This design was run with modified .lib files in place of the original ASAP7 PDK's. Gate delays, capacitances and power were changed (see the excerpt below), so these are not the results of the original ASAP7. The PDK's .lef, .gds and wire RC files are unchanged.

<file path="src/rtl/ula_pkg.sv">
// ula_pkg: shared FSM encodings and opcode constants for the ULA add/sub path
package ula_pkg;
    localparam logic [1:0] IDLE = 2'd0;
    localparam logic [1:0] RUN  = 2'd1;
    localparam logic [1:0] DONE = 2'd2;
    localparam logic OP_ADD = 1'b0;
    localparam logic OP_SUB = 1'b1;
endpackage

</file>
<file path="src/rtl/FullAdder1Bit.sv">
// FullAdder1Bit: single-bit full adder
module FullAdder1Bit (
    input  logic A,
    input  logic B,
    input  logic Cin,
    output logic S,
    output logic Cout
);
    assign S    = A ^ B ^ Cin;
    assign Cout = (A & B) | (Cin & (A ^ B));
endmodule

</file>
<file path="src/rtl/serial_alu_sequencer.sv">
// serial_alu_sequencer: bit-serial add/sub, LSB first, one full adder reused across WIDTH clocks
module serial_alu_sequencer
    import ula_pkg::*;
#(
    parameter int WIDTH = 8
) (
    input  logic             clk,
    input  logic             rst_n,
    input  logic             start,
    input  logic             op_sub,
    input  logic [WIDTH-1:0] a,
    input  logic [WIDTH-1:0] b,
    output logic             busy,
    output logic             done,
    output logic [WIDTH-1:0] result,
    output logic             cout,
    output logic             overflow,
    output logic             zero
);
    localparam int CW = $clog2(WIDTH);
    logic [1:0]       state;
    logic [WIDTH-1:0] a_sh, b_sh, nxt;
    logic [CW-1:0]    cnt;
    logic             carry, s, co, accept;
    FullAdder1Bit u_fa (.A(a_sh[0]), .B(b_sh[0]), .Cin(carry), .S(s), .Cout(co));
    assign busy   = state == RUN;
    assign done   = state == DONE;
    assign accept = start && state != RUN;
    assign nxt    = {s, result[WIDTH-1:1]};
    always_ff @(posedge clk or negedge rst_n) begin
        if (!rst_n) begin
            state    <= IDLE;
            a_sh     <= '0;
            b_sh     <= '0;
            carry    <= 1'b0;
            cnt      <= '0;
            result   <= '0;
            cout     <= 1'b0;
            overflow <= 1'b0;
            zero     <= 1'b1;
        end else if (accept) begin
            a_sh  <= a;
            b_sh  <= op_sub == OP_ADD ? b : ~b;
            carry <= op_sub == OP_SUB;
            cnt   <= '0;
            state <= RUN;
        end else if (state == RUN) begin
            a_sh   <= a_sh >> 1;
            b_sh   <= b_sh >> 1;
            result <= nxt;
            carry  <= co;
            cnt    <= cnt + CW'(1);
            if (cnt == CW'(WIDTH - 1)) begin
                overflow <= carry ^ co;
                cout     <= co;
                zero     <= nxt == '0;
                state    <= DONE;
            end
        end else begin
            state <= IDLE;
        end
    end
endmodule

</file>
<file path="config.mk">
export PLATFORM = asap7
export DESIGN_NAME = serial_alu_sequencer
export DESIGN_NICKNAME = d
export VERILOG_FILES = /design/src/rtl/ula_pkg.sv /design/src/rtl/FullAdder1Bit.sv /design/src/rtl/serial_alu_sequencer.sv
export SDC_FILE = /design/constraint.sdc
export NUM_CORES = 1
export LEC_CHECK = 0
export BC_NLDM_LIB_FILES = /design/modified/asap7sc7p5t_AO_RVT_FF_nldm_211120.lib /design/modified/asap7sc7p5t_INVBUF_RVT_FF_nldm_220122.lib /design/modified/asap7sc7p5t_OA_RVT_FF_nldm_211120.lib /design/modified/asap7sc7p5t_SIMPLE_RVT_FF_nldm_211120.lib /design/modified/asap7sc7p5t_SEQ_RVT_FF_nldm_220123.lib
export BUFFER_PORTS_ARGS = -buffer_cell BUFx2_ASAP7_75t_R
export CORE_UTILIZATION = 30
export CORNER = BC
export DETAILED_ROUTE_END_ITERATION = 8
export PLACE_DENSITY = 0.54
export SYNTH_ARGS = -nofsm -noshare
export SYNTH_HDL_FRONTEND = slang
export SYNTH_HIERARCHICAL = 1
export SYNTH_MINIMUM_KEEP_SIZE = 0
export SYNTH_SLANG_ARGS = --single-unit
export TNS_END_PERCENT = 50
</file>
<file path="constraint.sdc">
# times in ps, capacitances in fF
create_clock -name clk -period 180 [get_ports clk]
set_input_delay 27 -clock clk [delete_from_list [all_inputs] [get_ports clk]]
set_output_delay 27 -clock clk [all_outputs]
set_load 5 [all_outputs]
</file>
<file path="asap7_excerpts/config.mk">
# From asap7/config.mk (excerpt)
# The design's config.mk overrides what is set with ?=.
export DONT_USE_CELLS          = *x1p*_ASAP7* *xp*_ASAP7*
export DONT_USE_CELLS          += SDF* ICG*
export IO_PLACER_H             ?= M4
export IO_PLACER_V             ?= M5
export MIN_ROUTING_LAYER       ?= M2
export MIN_CLK_ROUTING_LAYER   ?= M4
export MAX_ROUTING_LAYER       ?= M7
</file>
<file path="asap7_excerpts/tech.lef">
# From asap7/lef/asap7_tech_1x_201209.lef (excerpt)
LAYER M1
  TYPE ROUTING ;
  DIRECTION VERTICAL ;
  PITCH 0.036 ;
  WIDTH 0.018 ;
END M1
LAYER M2
  TYPE ROUTING ;
  DIRECTION HORIZONTAL ;
  WIDTH 0.018 ;
  PITCH 0.045 0.036 ;
END M2
LAYER M3
  TYPE ROUTING ;
  DIRECTION VERTICAL ;
  PITCH 0.036 ;
  WIDTH 0.018 ;
END M3
LAYER M4
  TYPE ROUTING ;
  DIRECTION HORIZONTAL ;
  PITCH 0.048 ;
  WIDTH 0.024 ;
END M4
LAYER M5
  TYPE ROUTING ;
  DIRECTION VERTICAL ;
  PITCH 0.048 ;
  WIDTH 0.024 ;
END M5
LAYER M6
  TYPE ROUTING ;
  DIRECTION HORIZONTAL ;
  PITCH 0.064 ;
  WIDTH 0.032 ;
END M6
LAYER M7
  TYPE ROUTING ;
  DIRECTION VERTICAL ;
  PITCH 0.064 ;
  WIDTH 0.032 ;
  TYPE ROUTING ;
  DIRECTION VERTICAL ;
END M7
# From asap7/lef/asap7sc7p5t_28_R_1x_220121a.lef (excerpt)
SITE asap7sc7p5t
  CLASS CORE ;
  SIZE 0.054 BY 0.270 ;
END asap7sc7p5t
</file>
<file path="asap7_excerpts/setRC.tcl">
# From asap7/setRC.tcl (excerpt)
# Resistance in kohm and capacitance in fF, per um of wire. Final timing uses extracted values instead.
set_layer_rc -layer M2 -resistance 4.62311E-02 -capacitance 1.84542E-01
set_layer_rc -layer M3 -resistance 3.63251E-02 -capacitance 1.53955E-01
set_layer_rc -layer M4 -resistance 2.03083E-02 -capacitance 1.89434E-01
set_layer_rc -layer M5 -resistance 1.93005E-02 -capacitance 1.71593E-01
set_layer_rc -layer M6 -resistance 1.18619E-02 -capacitance 1.76146E-01
set_layer_rc -layer M7 -resistance 1.25311E-02 -capacitance 1.47030E-01
set_wire_rc -signal -resistance 3.23151E-02 -capacitance 1.73323E-01
set_wire_rc -clock -resistance 5.13971E-02 -capacitance 1.44549E-01
</file>
<file path="asap7_excerpts/modified/cells.lib">
/* modified .lib (not the original values) */
/* Excerpt of the modified library that the flow read. Cells: for some kinds of gate, the type with
   the most total area after synthesis of run 1. It also covers part of the worst setup path after
   synthesis of run 1. Delay tables are given for some arcs of that path, cut to the rows and
   columns near its slews and loads. Where several tables fit an arc's edges, the slowest sets its
   delay; tables that set no delay on this path are left out. Further tables are examples, with
   their first few index points only. All files have the units and conditions of the first.
   Everything else is left out. */
/* /design/modified/asap7sc7p5t_AO_RVT_FF_nldm_211120.lib (modified) */
library (asap7sc7p5t_AO_RVT_FF_nldm_211120) {
  delay_model : table_lookup;
  capacitive_load_unit (1,ff);
  leakage_power_unit : "1pW";
  time_unit : "1ps";
  voltage_unit : "1V";
  nom_voltage : 0.77;
  lu_table_template (delay_template_7x7_x1) {
    variable_1 : input_net_transition;
    variable_2 : total_output_net_capacitance;
  }
  cell (AO21x1_ASAP7_75t_R) {
    area : 0.08748;
    pin (Y) {
      direction : output;
      function : "(A1 * A2) + (B)";
      timing () {
        related_pin : "A2";
        timing_sense : positive_unate;
        timing_type : combinational;
        cell_rise (delay_template_7x7_x1) {
          index_1 ("10, 20");
          index_2 ("0.72, 1.44");
          values ( \
            "13.4975, 15.7195", \
            "15.6244, 17.9008" \
          );
        }
      }
    }
    pin (A1) {
      direction : input;
      capacitance : 0.632408;
    }
    pin (A2) {
      direction : input;
      capacitance : 0.646856;
    }
    pin (B) {
      direction : input;
      capacitance : 0.647152;
    }
  }
  cell (AO221x1_ASAP7_75t_R) {
    area : 0.1458;
    leakage_power () {
      value : 55.1202;
    }
    pin (Y) {
      direction : output;
      function : "(A1 * A2) + (B1 * B2) + (C)";
    }
    pin (A1) {
      direction : input;
      capacitance : 0.534886;
    }
    pin (A2) {
      direction : input;
      capacitance : 0.500016;
    }
    pin (B1) {
      direction : input;
      capacitance : 0.581844;
    }
    pin (B2) {
      direction : input;
      capacitance : 0.548338;
    }
    pin (C) {
      direction : input;
      capacitance : 0.5451;
    }
  }
}
/* /design/modified/asap7sc7p5t_INVBUF_RVT_FF_nldm_220122.lib (modified) */
library (asap7sc7p5t_INVBUF_RVT_FF_nldm_211120) {
  lu_table_template (delay_template_7x7_x1) {
    variable_1 : input_net_transition;
    variable_2 : total_output_net_capacitance;
  }
  cell (BUFx6f_ASAP7_75t_R) {
    area : 0.1458;
    leakage_power () {
      value : 174.823;
    }
    pin (Y) {
      direction : output;
      function : "A";
      timing () {
        related_pin : "A";
        timing_sense : positive_unate;
        timing_type : combinational;
        cell_rise (delay_template_7x7_x1) {
          index_1 ("5, 10, 20");
          index_2 ("2.88, 5.76");
          values ( \
            "13.9745, 16.0979", \
            "15.944, 18.0566", \
            "19.113, 21.2501" \
          );
        }
      }
    }
    pin (A) {
      direction : input;
      capacitance : 0.986538;
    }
  }
  cell (INVx1_ASAP7_75t_R) {
    area : 0.04374;
    leakage_power () {
      value : 16.3081;
    }
    pin (Y) {
      direction : output;
      function : "!A";
    }
    pin (A) {
      direction : input;
      capacitance : 0.622182;
    }
  }
  cell (INVx2_ASAP7_75t_R) {
    area : 0.05832;
    pin (Y) {
      direction : output;
      function : "!A";
      timing () {
        related_pin : "A";
        timing_sense : negative_unate;
        timing_type : combinational;
        cell_fall (delay_template_7x7_x1) {
          index_1 ("40, 80, 160");
          index_2 ("1.44, 2.88");
          values ( \
            "8.20234, 11.7439", \
            "10.1344, 14.8328", \
            "12.1744, 18.3976" \
          );
        }
      }
    }
    pin (A) {
      direction : input;
      capacitance : 1.20161;
    }
  }
}
/* /design/modified/asap7sc7p5t_OA_RVT_FF_nldm_211120.lib (modified) */
library (asap7sc7p5t_OA_RVT_FF_nldm_211120) {
  lu_table_template (delay_template_7x7_x1) {
    variable_1 : input_net_transition;
    variable_2 : total_output_net_capacitance;
  }
  power_lut_template (power_template_7x7_x1) {
    variable_1 : input_transition_time;
    variable_2 : total_output_net_capacitance;
  }
  cell (OA21x2_ASAP7_75t_R) {
    area : 0.10206;
    leakage_power () {
      value : 101.818;
    }
    pin (Y) {
      direction : output;
      function : "(A1 * B) + (A2 * B)";
      timing () {
        related_pin : "A1";
        timing_sense : positive_unate;
        timing_type : combinational;
        cell_rise (delay_template_7x7_x1) {
          index_1 ("5, 10, 20");
          index_2 ("1.44, 2.88");
          values ( \
            "18.9361, 22", \
            "20.7055, 23.7701", \
            "24.0979, 27.1309" \
          );
        }
      }
      internal_power () {
        related_pin : "B";
        when : "(!A1 * A2)";
        rise_power (power_template_7x7_x1) {
          index_1 ("5, 10");
          index_2 ("1.44, 2.88, 5.76");
          values ( \
            "0.196779, 0.205885, 0.216033", \
            "0.191432, 0.199934, 0.210621" \
          );
        }
      }
    }
    pin (A1) {
      direction : input;
      capacitance : 0.550338;
    }
    pin (A2) {
      direction : input;
      capacitance : 0.577156;
    }
    pin (B) {
      direction : input;
      capacitance : 0.566326;
    }
  }
}
/* /design/modified/asap7sc7p5t_SIMPLE_RVT_FF_nldm_211120.lib (modified) */
library (asap7sc7p5t_SIMPLE_RVT_FF_nldm_250407) {
  lu_table_template (delay_template_7x7) {
    variable_1 : input_net_transition;
    variable_2 : total_output_net_capacitance;
  }
  power_lut_template (power_template_7x7) {
    variable_1 : input_transition_time;
    variable_2 : total_output_net_capacitance;
  }
  cell (AND2x2_ASAP7_75t_R) {
    area : 0.08748;
    cell_leakage_power : 42.9531;
    leakage_power () {
      value : 42.9531;
    }
    pin (Y) {
      direction : output;
      function : "(A * B)";
    }
    pin (A) {
      direction : input;
      capacitance : 0.41849;
    }
    pin (B) {
      direction : input;
      capacitance : 0.426988;
    }
  }
  cell (AND5x1_ASAP7_75t_R) {
    area : 0.11664;
    pin (Y) {
      direction : output;
      function : "(A * B * C * D * E)";
      timing () {
        related_pin : "D";
        timing_sense : positive_unate;
        timing_type : combinational;
        cell_rise (delay_template_7x7) {
          index_1 ("5, 10");
          index_2 ("5.76, 11.52");
          values ( \
            "39.485, 54.1291", \
            "40.1881, 54.8465" \
          );
        }
      }
    }
    pin (A) {
      direction : input;
      capacitance : 0.418678;
    }
    pin (B) {
      direction : input;
      capacitance : 0.385569;
    }
    pin (C) {
      direction : input;
      capacitance : 0.384523;
    }
    pin (D) {
      direction : input;
      capacitance : 0.384285;
    }
    pin (E) {
      direction : input;
      capacitance : 0.4147;
    }
  }
  cell (FAx1_ASAP7_75t_R) {
    area : 0.20412;
    cell_leakage_power : 107.618;
    leakage_power () {
      value : 107.618;
    }
    pin (CON) {
      direction : output;
      function : "(!A * !B) + (!A * !CI) + (!B * !CI)";
    }
    pin (SN) {
      direction : output;
      function : "(A * B * !CI) + (A * !B * CI) + (!A * B * CI) + (!A * !B * !CI)";
      timing () {
        related_pin : "CI";
        timing_sense : positive_unate;
        timing_type : combinational;
        when : "(A * !B)";
        cell_rise (delay_template_7x7) {
          index_1 ("5, 10, 20");
          index_2 ("0.72, 1.44");
          values ( \
            "36.9364, 49.8235", \
            "38.9553, 51.9312", \
            "42.7887, 56.0536" \
          );
        }
      }
    }
    pin (A) {
      direction : input;
      capacitance : 1.98198;
    }
    pin (B) {
      direction : input;
      capacitance : 2.17472;
    }
    pin (CI) {
      direction : input;
      capacitance : 1.60175;
    }
  }
  cell (NAND2x1_ASAP7_75t_R) {
    area : 0.08748;
    cell_leakage_power : 34.3207;
    leakage_power () {
      value : 34.3207;
    }
    pin (Y) {
      direction : output;
      function : "(!A) + (!B)";
      timing () {
        related_pin : "A";
        timing_sense : negative_unate;
        timing_type : combinational;
        cell_rise (delay_template_7x7) {
          index_1 ("5, 10");
          index_2 ("0.72, 1.44, 2.88");
          values ( \
            "6.9019, 8.68391, 12.1479", \
            "8.36064, 10.1533, 13.6409" \
          );
        }
      }
    }
    pin (A) {
      direction : input;
      capacitance : 1.10056;
    }
    pin (B) {
      direction : input;
      capacitance : 1.10216;
    }
  }
  cell (NOR2x1_ASAP7_75t_R) {
    area : 0.08748;
    cell_leakage_power : 33.4872;
    leakage_power () {
      value : 33.4872;
    }
    pin (Y) {
      direction : output;
      function : "(!A * !B)";
      timing () {
        related_pin : "A";
        timing_sense : negative_unate;
        timing_type : combinational;
        cell_rise (delay_template_7x7) {
          index_1 ("5, 10");
          index_2 ("0.72, 1.44");
          values ( \
            "7.41358, 9.47765", \
            "8.74522, 10.8752" \
          );
        }
      }
    }
    pin (A) {
      direction : input;
      capacitance : 1.00228;
    }
    pin (B) {
      direction : input;
      capacitance : 1.01585;
    }
  }
  cell (OR3x1_ASAP7_75t_R) {
    area : 0.08748;
    cell_leakage_power : 48.7805;
    leakage_power () {
      value : 48.7805;
    }
    pin (Y) {
      direction : output;
      function : "(A) + (B) + (C)";
      timing () {
        related_pin : "A";
        timing_sense : positive_unate;
        timing_type : combinational;
        cell_rise (delay_template_7x7) {
          index_1 ("5, 10, 20");
          index_2 ("0.72, 1.44, 2.88");
          values ( \
            "8.68741, 10.4975, 13.8902", \
            "9.91121, 11.7236, 15.1229", \
            "11.5828, 13.4213, 16.8671" \
          );
        }
      }
    }
    pin (A) {
      direction : input;
      capacitance : 0.62101;
    }
    pin (B) {
      direction : input;
      capacitance : 0.582528;
    }
    pin (C) {
      direction : input;
      capacitance : 0.613955;
    }
  }
  cell (TIEHIx1_ASAP7_75t_R) {
    area : 0.04374;
    cell_leakage_power : 0.691877;
    leakage_power () {
      value : 0.691877;
    }
    pin (H) {
      direction : output;
      function : "1";
    }
  }
  cell (XNOR2x2_ASAP7_75t_R) {
    area : 0.16038;
    cell_leakage_power : 60.2024;
    leakage_power () {
      value : 60.2024;
    }
    pin (Y) {
      direction : output;
      function : "(A * B) + (!A * !B)";
      timing () {
        related_pin : "A";
        timing_sense : non_unate;
        timing_type : combinational;
        cell_rise (delay_template_7x7) {
          index_1 ("5, 10");
          index_2 ("1.44, 2.88");
          values ( \
            "28.4074, 31.5137", \
            "29.9903, 33.104" \
          );
        }
      }
      internal_power () {
        related_pin : "B";
        rise_power (power_template_7x7) {
          index_1 ("5, 10");
          index_2 ("1.44, 2.88");
          values ( \
            "0.93532, 0.95008", \
            "0.926385, 0.940262" \
          );
        }
      }
    }
    pin (A) {
      direction : input;
      capacitance : 0.81168;
    }
    pin (B) {
      direction : input;
      capacitance : 0.760755;
    }
  }
}
/* /design/modified/asap7sc7p5t_SEQ_RVT_FF_nldm_220123.lib (modified) */
library (asap7sc7p5t_SEQ_RVT_FF_nldm_220123) {
  lu_table_template (delay_template_7x7) {
    variable_1 : input_net_transition;
    variable_2 : total_output_net_capacitance;
  }
  power_lut_template (passive_power_template_7x1) {
    variable_1 : input_transition_time;
  }
  cell (DFFASRHQNx1_ASAP7_75t_R) {
    area : 0.37908;
    leakage_power () {
      value : 87.7087;
    }
    pin (QN) {
      direction : output;
      function : "IQN";
      timing () {
        related_pin : "CLK";
        timing_sense : non_unate;
        timing_type : rising_edge;
        cell_fall (delay_template_7x7) {
          index_1 ("5, 10");
          index_2 ("1.44, 2.88");
          values ( \
            "35.5878, 41.1458", \
            "36.9406, 42.4992" \
          );
        }
      }
    }
    pin (CLK) {
      direction : input;
      capacitance : 0.417616;
      internal_power () {
        when : "(!D * !RESETN * !SETN * !QN)";
        rise_power (passive_power_template_7x1) {
          index_1 ("5, 10");
          values ( \
            "0.237495, 0.234059" \
          );
        }
      }
    }
    pin (D) {
      direction : input;
      capacitance : 0.517446;
    }
    pin (RESETN) {
      direction : input;
      capacitance : 0.666414;
    }
    pin (SETN) {
      direction : input;
      capacitance : 0.966502;
    }
    ff (IQN,IQNN) {
      clear : "!SETN";
      clocked_on : "CLK";
      next_state : "!D";
      preset : "!RESETN";
    }
  }
}
</file>
The following results are with the modified .lib, not the original.
After elaboration in Yosys (flattened, before gate mapping)
Cells that the tools add are included.
{ "word_totals": {"register_bits": 33, "inputBits": 20} }
{ "classes": {"add_sub_neg": 1, "eq_ne": 5, "n_mux": 12, "n_bitwise": 8, "reduce_logical": 5} }
{ "op_table": {"columns": ["operator", "count"], "rows": [
  ["$mux W8", 5],
  ["$logic_not A8 Y1", 1],
  ["$not A8 Y8", 1],
  ["$mux W2", 3],
  ["$mux W3", 2],
  ["$add A3 B1 Y3 const B", 1],
  ["$eq A3 B3 Y1 const B", 1],
  ["$ne A3 B1 Y1 const B", 1],
  ["$reduce_and A3 Y1", 1],
  ["$xor A1 B1 Y1", 3],
  ["$and A1 B1 Y1", 2],
  ["$eq A2 B1 Y1 const B", 1],
  ["$eq A2 B2 Y1 const B", 1],
  ["$mux W1", 2],
  ["$ne A2 B1 Y1 const B", 1],
  ["$reduce_and A2 Y1", 1],
  ["$reduce_bool A2 Y1", 1],
  ["$logic_and A1 B1 Y1", 1],
  ["$not A1 Y1", 1],
  ["$or A1 B1 Y1", 1]
]} }

Logic depth before layout (Yosys ltp)
Gate-level depths: netlist of run 1.
{ "logic_depth": {"word_depth": 5, "depth_mapped": 6} }

Cells and area by module
The synthesis of run 1 kept the hierarchy.
{ "by_module_without_submodules": {"columns": ["module", "n_inst", "cells_each", "area_each_um2"], "rows": [
  ["serial_alu_sequencer", 1, 171, 27.060],
  ["FullAdder1Bit", 1, 3, 0.321]
]} }

Worst setup path before layout of run 1
Ideal clock, no wire load.
{ "synth_timing": {"path_kind": "reg-to-reg", "startpoint": "register carry", "endpoint": "register zero", "setup_ps": 12.9, "arrival_ps": 151.5, "setup_slack_ps": 15.6, "path_stages_with_launch": 7, "path_buffers": 0, "period_less_slack_ps": 164.4, "path_cell_list": "DFFASRHQNx1 > INVx1 > FAx1 > INVx2 > INVx1 > AND5x1 > AO21x1"} }
{ "synth_between": {"elab_chain_len": 2} }
{ "synth_rtl": {"columns": ["element", "line", "rtl"], "rows": [
  ["start: declaration", "serial_alu_sequencer.sv:24", "logic carry, s, co, accept;"],
  ["start signal: assignment", "serial_alu_sequencer.sv:51", "carry <= co;"],
  ["$xor A1 B1 Y1", "FullAdder1Bit.sv:9", "assign S = A ^ B ^ Cin;"],
  ["named net s", "serial_alu_sequencer.sv:24", null],
  ["$logic_not A8 Y1", "serial_alu_sequencer.sv:56", "zero <= nxt == '0;"],
  ["end signal: assignment", "serial_alu_sequencer.sv:40", "zero <= 1'b1;"],
  ["end signal: assignment", "serial_alu_sequencer.sv:56", null],
  ["end: declaration", "serial_alu_sequencer.sv:18", "output logic zero"]
]} }
The timed path passes the listed nets, and every way through them passes these cells.
A chain may end at the register's enable or synchronous reset.

Worst setup path in the final report of run 1
{ "layout_timing": {"startpoint": "register state[0]", "endpoint": "output port done"} }
{ "layout_between": {"elab_chain_len": 1} }
{ "layout_rtl": {"columns": ["element", "line", "rtl"], "rows": [
  ["start: declaration", "serial_alu_sequencer.sv:21", "logic [1:0] state;"],
  ["start signal: assignment", "serial_alu_sequencer.sv:32", "state <= IDLE;"],
  ["start signal: assignment", "serial_alu_sequencer.sv:46", "state <= RUN;"],
  ["start signal: assignment", "serial_alu_sequencer.sv:57", "state <= DONE;"],
  ["$eq A2 B2 Y1", "serial_alu_sequencer.sv:27", "assign done = state == DONE;"],
  ["end: declaration", "serial_alu_sequencer.sv:14", "output logic done,"]
]} }
No other way between the ends.

Cells and area after synthesis of run 1, for the excerpt's cell types
{ "synth_cells_by_type": {"columns": ["lib_cell", "count", "area_um2"], "rows": [
  ["DFFASRHQNx1", 33, 12.510],
  ["OA21x2", 18, 1.837],
  ["XNOR2x2", 8, 1.283],
  ["AO221x1", 8, 1.166],
  ["INVx1", 25, 1.094],
  ["NOR2x1", 10, 0.875],
  ["AND2x2", 7, 0.612],
  ["OR3x1", 7, 0.612],
  ["BUFx6f", 4, 0.583],
  ["AO21x1", 4, 0.350],
  ["INVx2", 5, 0.292],
  ["NAND2x1", 3, 0.262],
  ["FAx1", 1, 0.204],
  ["AND5x1", 1, 0.117],
  ["TIEHIx1", 1, 0.044],
  ["other types (21)", 39, 5.540],
  ["all cells", 174, 27.381]
]} }

Cell delays on the worst setup path before layout of run 1
Ideal clock, no wire load.
{ "synth_launch": {"path_kind": "reg-to-reg", "launch_clock_arrival_ps": 0.0} }
{ "synth_arcs": {"columns": ["lib_cell", "pins", "edge_in_out", "in_slew_ps", "load_fF", "arc_delay_ps"], "rows": [
  ["DFFASRHQNx1", "CLK to QN", "rise to fall", 0.0, 2.44, 38.1],
  ["INVx1", "A to Y", "fall to rise", 21.5, 1.60, 11.5],
  ["FAx1", "CI to SN", "rise to rise", 14.1, 1.20, 49.3],
  ["INVx2", "A to Y", "rise to fall", 48.9, 1.09, 7.7],
  ["INVx1", "A to Y", "fall to rise", 10.5, 0.38, 5.3],
  ["AND5x1", "D to Y", "rise to rise", 5.5, 0.65, 26.6],
  ["AO21x1", "A2 to Y", "rise to rise", 11.0, 0.52, 13.1]
]} }
{ "synth_capture": {"arrival_ps": 151.5, "t_required_ps": 167.1, "setup_slack_ps": 15.6} }

The following results are with the modified .lib, not the original.
==> results of run 1 <==
kinds of logic after synthesis:
logic type | share of synthesized area
other cells | 0.00160
compound gates | 0.230
flops | 0.457
fa+ha+maj | 0.00745
buf+inv | 0.115
simple gates | 0.136
xor+xnor | 0.0532
worst max-delay path: cells and delay by family, from the launching register on:
| family | cells | cell delay (ps) |
|---|---|---|
| buffers and inverters | 2 | 42 |
| flip-flops | 1 | 50 |
| AND/OR/NAND/NOR | 1 | 12 |
what timing repair did:
item	CTS	global route
cloned	1	0
hold buffers	1	0
resized for setup	6	1
endpoints found under the setup margin	2	2
hold endpoints to repair	13	0
setup buffers	3	2
worst max-delay path by stage:
stage | end | slack, ps | cells after the start
5_1_grt | done | 0.2 | 3
4_1_cts | done | 0.5 | 3
6_report | done | 5 | 3
3_5_place_dp | zero$_DFFE_PN1P_ | 15 | 6
2_1_floorplan | zero$_DFFE_PN1P_ | 16 | 6
3_3_place_gp | zero$_DFFE_PN1P_ | 16 | 6
state kept, by name (all words and copies together) (netlist names):
signal and count:
a_sh 8, b_sh 8, result 8, cnt 3, state 2, carry 1, cout 1, overflow 1
zero 1
power by group through the flow:
stage / Combinational [W] / Sequential, W / Clock (W)
4_1_cts: 0.000852 / 0.000419 / 0.000134
3_5_place_dp: 0.000813 / 0.000422 / 0
2_1_floorplan: 0.000751 / 0.000409 / 0
5_1_grt: 0.000906 / 0.000426 / 0.000141
3_3_place_gp: 0.000811 / 0.000421 / 0
6_report: 0.000859 / 0.000418 / 0.000129
cells in the final DEF, fill, tap and decap left out, drive strengths merged, types with 2 or more instances in the layout:
cell / instances
AND3: 2
NOR2: 10
AND2: 7
TIEHI: 33
OR4: 2
XNOR2: 9
OA21: 18
AND4: 2
OA211: 2
NAND2: 4
AO21: 4
AO22: 6
OR3: 8
OAI22: 6
OA31: 2
AO221: 8
BUF: 52
INV: 32
DFFASRHQN: 33
per-layer routing:
metal | share of wire | vias up
M1 | - | 693
M2 | 0.41 | 1037
M3 | 0.48 | 93
M4 | 0.084 | 16
M5 | 0.029 | 0
M6 | 0 | 0
M7 | 0 | -
metrics by stage:
stage,cells,utilization,total power [W]
after floorplan,206,-,0.00116
after global placement,303,0.359,0.00123
after detailed placement,303,0.359,0.00124
after CTS,315,0.371,0.00140
after global routing,317,0.373,0.00147
final,317,0.373,0.00141
area by class of cell:
cell class / instances / area (sq um) / area share
inverters: 31 / 1.50 / 0.0448
flip-flops and latches: 33 / 12.5 / 0.373
repair buffers: 45 / 3.72 / 0.111
tie cells: 33 / 1.44 / 0.0431
multi-input cells: 97 / 11.7 / 0.349
repair inverters: 1 / 0.0583 / 0.00174
clock buffers: 7 / 0.554 / 0.0165
well taps: 70 / 2.04 / 0.0609
==> run metrics, run 1 <==
crit start category=flip-flop; M4 usage in global routing=0.0214; wirelength, routed=525 um; total number of vias=1839; Final Cell Area=33.5 sq um; M2 GRT Util=0.115; Mean Syn Cell Area=0.157 sq um; Slew headroom=0.820; Static Leak=~9.3 nW; net load switching power=0.000621 W; final setup margin=4.84 ps; most frequent cell after synthesis=DFFASRHQNx1; ys async rst share=1.00; Clk pwr share=0.092; CP arrival=148 ps; reg2reg path depth=6; Min-Delay Path Class=in -> async; cells after synthesis=174; R2R Path End=zero$_DFFE_PN1P_; worst slack, placed=roughly 15 ps; routed vias/inst=5.80; first-pass GRT wire length=about 870 um; VDD IR max=10.0 mV; Worst R2R Setup Slack=slightly above 10 ps; dpl cell area=32.2 sq um; DRT M2 WL=213 um; count of state elements after synthesis=33; Overflow after GRT=0; most frequent cells after synthesis=33 x DFFASRHQNx1, 25 x INVx1, 18 x OA21x2, 10 x NOR2x1; GP Congestion=0.506; Total Neg Setup Slack=0 ps; GR Util M3=0.0953; Sw Ratio=0.441; Synth area leaders=DFFASRHQNx1 46%, OA21x2 6.7%, XNOR2x2 4.7%; internal power=0.000786 W; starting density of the core=0.305; Worst path max stage delay=50 ps; vias in the first global route=between 1500 and 2000; critical path class=reg -> out; Worst R2R Start=a_sh[0]$_DFFE_PN0P_; Ant. Diodes=0; Tot GR Track Use=0.0498; crit share post-route=0.973; share of cells above drive strength 1=0.409; leading area contributor after synthesis=DFFASRHQNx1; Detail Placement HPWL=357 um; top cell type's share of synthesized area=0.457; Critical Path, Cell by Cell=BUFx6f -> AND2x2 -> BUFx3; setup violators final=0; initial drt markers=42; crit end category=output pin; site row count=35; # fillers=467; CTS H-tree lvls=2; RSZ-0062 raised after global routing=false; TritonCTS clock tree=done; CTS root buf=BUFx2; final hold slack=between 4 and 5 ps; Post-Syn Area=27.4 sq um; routed length per placed instance=1.66 um; status=finished, final reports clean; # IOs=33; Die Area=approximately 130 sq um; Layout Area Growth over Synthesis=22.4%; count of cell types in the netlist=36; synth warn=33; Critical Path RT=153 ps; Layout Skew=3.71 ps; Clock Tree Buf Depth=2; ANT nets after route=0; Final Hold Fails=0; # Max-Cap Violations=0; critical path's slowest cell=DFFASRHQNx1; Clk Latency, worst-skew pair=44 ps; crit-path max FO=3; Crit. Startpoint=state[0]$_DFFE_PN0P_; DRC viols=0; Core Area=89.8 sq um; Reg clk slew, reported paths=26 ps; Seq/Total Area, Yosys=0.457; First-pass DRT Iterations=4; gr busiest metal=M2; cell area power density=42000 mW/mm^2; Flop pwr share=0.297; CTS Buf Count=5; highest clock rate=approximately 5.7 GHz; WL M4=44 um; port bufs=32; Die Wd=11.6 um; DIE HEIGHT=11.6 um; Top FF cell, synth=DFFASRHQNx1; minimum clock period=around 180 ps; clock sinks=33; fin. max-slew vios=0; actual slew at the worst max-slew pin=57.5 ps; Combinational Power Share=0.611; pin count of the biggest net entering global routing=21; Nets=between 200 and 300; M3 Wirelength=252 um
No activity file was read; power rests on OpenSTA's default activity.
==> run 2, diff against run 1 <==
Settings changed: PLACE_DENSITY 0.54 to 0.46.
The following results are with the modified .lib, not the original.
==> run 2 against run 1 <==
Net effect: combinational power about the same; clock skew down 0.31 ps; fmax is 1.5% higher; critical path depth unchanged; via count is 0.60% higher; non-clock buffer count stayed put; worst setup slack improved by 2.6 ps; largest power group unchanged.
==> run metrics, run 2 (same netlist as run 1, synthesis figures left out) <==
Seq. cell area=12.5 sq um (unchanged); Overflow after GRT=0 (unchanged); footprint of the multi-input gates=11.7 sq um (+0.50%); VDD IR max=8.40 mV (-16%); ANT nets after route=0 (unchanged); wirelength, routed=532 um (+1.3%); commonest non-fill, non-tap cells in the layout=37 x BUFx2, 33 x DFFASRHQNx1, 33 x TIEHIx1, 25 x INVx1, 18 x OA21x2; Clock Tree Buf Depth=2 (unchanged); actual slew at the worst max-slew pin=78.8 ps (+21.3 ps); hold_sp=a[7]; Slew headroom=0.754 (-0.0665); Combinational Power Share=0.614 (+0.003); site row count=35 (unchanged); reg2reg path depth=6 (unchanged); Reg clk slew, reported paths=27 ps (about the same); CTS H-tree lvls=2 (unchanged); initial drt markers=83 (+98%); DRC viols=0 (unchanged); Hold Path Cell Cnt=2; largest registers=a_sh x8, b_sh x8, result x8; R2R Path End=zero$_DFFE_PN1P_; total design power=0.00140 W (-0.19%); Tot GR Track Use=0.0509 (+0.00111); Crit. Startpoint=state[0]$_DFFE_PN0P_; Worst R2R Setup Slack=10 ps (about the same); crit start category=flip-flop; minimum clock period=173 ps (-2.63 ps); placed cell count=303 (unchanged); Worst Hold End=a_sh[7]$_DFFE_PN0P_; # fillers=482 (+3.2%); commonest non-fill, non-tap cell in the layout=BUFx2; share of cells above drive strength 1=0.411 (+0.00238); Detail Placement HPWL=358 um (+0.45%); net load switching power=0.000626 W (+0.87%); M3 Wirelength=248 um (-1.6%); crit-path max FO=3 (unchanged); Sw Ratio=0.446 (+0.00471); clock sinks=33 (unchanged); setup violators final=0 (unchanged); Ant. Diodes=0 (unchanged); Flop pwr share=0.297 (about the same); Layout Area Growth over Synthesis=22.6%; Worst R2R Start=a_sh[0]$_DFFE_PN0P_; GP Congestion=0.505 (-0.16%); First-pass DRT Iterations=5 (+1); final setup margin=7.46 ps (+2.63 ps); Die Wd=11.6 um (unchanged); Clk pwr share=0.089 (-0.003); Total Neg Setup Slack=0 ps (unchanged); Static Leak=9.37 nW (+0.52%); routed vias/inst=5.82 (+0.28%); internal power=0.000778 W (-1.0%); worst slack, placed=14.5 ps (-0.224 ps); Min-Delay Path Class=in -> reg; Core Area=89.8 sq um (unchanged); fin. max-slew vios=0 (unchanged); routed length per placed instance=1.67 um (+1.0%); cell area power density=41800 mW/mm^2 (-0.41%); port bufs=32 (unchanged); starting density of the core=0.305 (unchanged); DIE HEIGHT=11.6 um (unchanged); CTS root buf=BUFx2; critical path class=reg -> out; TritonCTS clock tree=done; CTS Buf Count=5 (unchanged); total number of vias=1850 (+0.60%); Critical Path RT=153 ps (about the same); DRT M2 WL=226 um (+6.1%); # Max-Cap Violations=0 (unchanged); Clk Latency, worst-skew pair=45 ps (about the same); crit end category=output pin; status=finished, final reports clean; crit share post-route=0.959 (-0.0146); Die Area=133 sq um (unchanged); first-pass GRT wire length=865 um (-0.12%); pin count of the biggest net entering global routing=22 (+4.8%); Layout Skew=3.40 ps (-0.308 ps); RSZ-0062 raised after global routing=false; Final Hold Fails=0 (unchanged); WL M4=44 um (unchanged); vias in the first global route=1707 (-3.2%); Final Instance Count excl. Fillers=318 (+0.32%); highest clock rate=5.80 GHz (+1.5%); # IOs=33 (unchanged); Nets=268 (unchanged); CP arrival=146 ps (-3 ps)
run 2: power by group through the flow:
stage                     registers (W)  clock network [W]  logic (W)
after floorplan                0.000409                  0   0.000751
after global placement         0.000423                  0   0.000815
after detailed placement       0.000421                  0   0.000815
after CTS                      0.000418           0.000131   0.000852
after global routing           0.000426           0.000138   0.000911
final                          0.000417           0.000125   0.000861
run 2: how the worst max path moves through the flow:
stage / end / cells past startpoint / slack [ps]
floorplan: zero$_DFFE_PN1P_ / 6 / 16
global placement: zero$_DFFE_PN1P_ / 6 / 15
detailed placement: zero$_DFFE_PN1P_ / 6 / 15
CTS: done / 3 / 2
global route: done / 3 / 1
finish: done / 3 / 7
run 2: cell type report:
type / count / share of cell area
clock buffers: 6 / 0.0130
clock inverters: 2 / 0.00347
well taps: 70 / 0.0608
repair buffers: 45 / 0.111
tie cells: 33 / 0.0430
inverters: 31 / 0.0452
repair inverters: 1 / 0.00174
flip-flops and latches: 33 / 0.373
multi-input cells: 97 / 0.350
run 2: what timing repair did:
action,in CTS,in global routing
cloned,1,0
endpoints found under the hold margin,19,0
setup buffers,3,2
hold buffers,1,0
setup endpoints to repair,2,2
gates resized for setup,8,3
run 2: stage by stage:
| stage | instance area (sq um) | hold WS [ps] | util |
|---|---|---|---|
| detailed placement | 32.2 | 34.4 | 0.358 |
| global placement | 32.2 | 34.4 | 0.358 |
| finish | 33.6 | 6.82 | 0.374 |
| floorplan | 28.8 | 4.30 | - |
| CTS | 33.3 | 5.01 | 0.371 |
| global route | 33.6 | 2.93 | 0.374 |
run 2: routing by layer:
metal	part of all wire	global-route usage
M2	0.42	0.121
M3	0.47	0.0941
M4	0.083	0.0229
M5	0.023	0.0132
M6	0	0
M7	0	0
run 2: critical path, stage by stage (launching register included):
cell and delay [ps]:
DFFASRHQNx1 51, BUFx6f 23, AND2x4 12, BUFx6f 16
==> run 3, diff against run 2 <==
Settings changed: CELL_PAD_IN_SITES_DETAIL_PLACEMENT set to 1, CELL_PAD_IN_SITES_GLOBAL_PLACEMENT set to 2, PLACE_DENSITY 0.46 to 0.62.
The following results are with the modified .lib, not the original.
==> run 3 against run 2 <==
Net effect: first-iteration DRC count fell by 12%; clock power rose by 9%; combinational power rose by 8.9%; routed wire length rose by 4.1%; global-route usage fell by 0.065 points; final cell count rose by 5.7%; sequential cell count did not move; via count rose by 2.5%; count of clock-buffer cells in the layout rose by 1; critical path type unchanged.
==> run metrics, run 3 (same netlist as run 1, synthesis figures left out) <==
vias in the first global route=1747 (+2.3%); Layout Skew=3.19 ps (-0.213 ps); Reg clk slew, reported paths=24 ps (-3 ps); setup violators final=0 (unchanged); CTS root buf=BUFx2; critical path's slowest cell=DFFASRHQNx1; # IOs=33 (unchanged); status=finished, final reports clean; Die Area=133 sq um (unchanged); Critical Path, Cell by Cell=NAND2x2 -> INVx4 -> BUFx6f; wirelength, routed=554 um (+4.1%); Clock Tree Buf Depth=2 (unchanged); Nets=286 (+6.7%); largest registers=a_sh x8, b_sh x8, result x8; R2R Path End=zero$_DFFE_PN1P_; Min-Delay Path Class=in -> async; Tot GR Track Use=0.0503 (-0.000651); Overflow after GRT=0 (unchanged); commonest non-fill, non-tap cells in the layout=38 x BUFx2, 33 x DFFASRHQNx1, 33 x TIEHIx1, 28 x BUFx3, 26 x INVx1; Slew headroom=0.818 (+0.0646); RSZ-0062 raised after global routing=true; WL M4=31 um (-30%); routed length per placed instance=1.65 um (-1.4%); Worst R2R Start=a_sh[0]$_DFFE_PN0P_; Detail Placement HPWL=382 um (+6.6%); starting density of the core=0.305 (unchanged); Worst R2R Setup Slack=9 ps (about the same); Clk Latency, worst-skew pair=45 ps (about the same); CTS H-tree lvls=2 (unchanged); Layout Area Growth over Synthesis=28.4%; Die Wd=11.6 um (unchanged); share of cells above drive strength 1=0.447 (+0.0361); cell area power density=42500 mW/mm^2 (+1.7%); Worst path max stage delay=55 ps (+5 ps); Static Leak=10.4 nW (+11%); Crit path buffers/inverters=2 (unchanged); routed vias/inst=5.64 (-3.0%); Core Area=89.8 sq um (unchanged); fin. max-slew vios=0 (unchanged); top cell family by delay on the critical path=flip-flops; site row count=35 (unchanged); reg2reg path depth=6 (unchanged); VDD IR max=7.60 mV (-9.5%); crit share post-route=0.982 (+0.0238); critical path class=reg -> out; crit-path max FO=8 (+5); Total Neg Setup Slack=0 ps (unchanged); actual slew at the worst max-slew pin=58.1 ps (-20.7 ps); commonest non-fill, non-tap cell in the layout=BUFx2; DRT M2 WL=228 um (+0.88%); TritonCTS clock tree=done; Final Hold Fails=0 (unchanged); total number of vias=1896 (+2.5%); first-pass GRT wire length=855 um (-1.2%); GP Congestion=0.510 (+1.1%); M3 Wirelength=274 um (+10%); First-pass DRT Iterations=4 (-1); crit start category=flip-flop; Critical Path RT=153 ps (about the same); port bufs=32 (unchanged); ANT nets after route=0 (unchanged); initial drt markers=73 (-12%); DRC viols=0 (unchanged); clock sinks=33 (unchanged); DIE HEIGHT=11.6 um (unchanged); CTS Buf Count=5 (unchanged); Ant. Diodes=0 (unchanged); final hold slack=4.84 ps (-1.98 ps); highest clock rate=5.66 GHz (-2.4%); CP arrival=150 ps (+4 ps); pin count of the biggest net entering global routing=21 (-4.5%); # Max-Cap Violations=0 (unchanged); minimum clock period=177 ps (+4.29 ps); crit end category=output pin
==> run 3: cell types whose count changed in the layout (fill, tap and decap cells not counted) <==
cell	delta
BUFx6f	-1
BUFx4f	+1
INVx2	-3
INVx4	+1
INVx1	+1
BUFx2	+1
BUFx3	+18
==> run 3: power breakdown <==
part	switching [W]	internal, W	total, W
Sequential	0.0000909	0.000330	0.000421
Clock	0.0000815	0.0000542	0.000136
Combinational	0.000468	0.000470	0.000938
Total	0.000640	0.000854	0.00149
==> run 3: metrics by stage <==
stage	worst slack [ps]	cell area, sq um	instances	util	total power [W]
finish	3.18	35.2	336	0.391	0.00149
global route	-3.09	35.2	336	0.391	0.00157
CTS	-4.17	33.3	315	0.370	0.00140
detailed placement	10.7	32.3	305	0.359	0.00125
global placement	14.9	32.3	305	0.359	0.00125
floorplan	15.6	28.8	206	-	0.00116
==> run 3: per-layer routing <==
metal	vias up	part of all wire	GRT usage
M1	729	-	-
M2	1075	0.41	0.116
M3	69	0.49	0.0955
M4	23	0.056	0.0166
M5	0	0.036	0.0188
M6	0	0	0
M7	-	0	0
==> run 3: layout make-up <==
class / count / area (sq um)
repair buffers: 63 / 5.22
clock inverters: 1 / 0.0729
multi-input cells: 97 / 11.7
repair inverters: 1 / 0.0437
tie cells: 33 / 1.44
fillers: 581 / 54.7
inverters: 31 / 1.53
clock buffers: 7 / 0.554
well taps: 70 / 2.04
flip-flops and latches: 33 / 12.5
==> run 3: worst max path at each step <==
| stage | cells after the start | slack, ps | startpoint | to |
|---|---|---|---|---|
| finish | 3 | 3 | state[1]$_DFFE_PN0P_ | busy |
| global route | 3 | -3 | state[0]$_DFFE_PN0P_ | done |
| CTS | 3 | -4 | state[0]$_DFFE_PN0P_ | done |
| detailed placement | 6 | 11 | a_sh[0]$_DFFE_PN0P_ | zero$_DFFE_PN1P_ |
| global placement | 6 | 15 | a_sh[0]$_DFFE_PN0P_ | zero$_DFFE_PN1P_ |
| floorplan | 6 | 16 | carry$_DFFE_PN0P_ | zero$_DFFE_PN1P_ |
==> run 3: what timing repair did <==
action / CTS / global route
resized for setup: 7 / 5
hold buffers: 1 / 0
pin swaps: 1 / 1
endpoints found under the hold margin: 14 / 0
cloned: 0 / 2
setup buffers: 1 / 19
setup endpoints to repair: 2 / 2
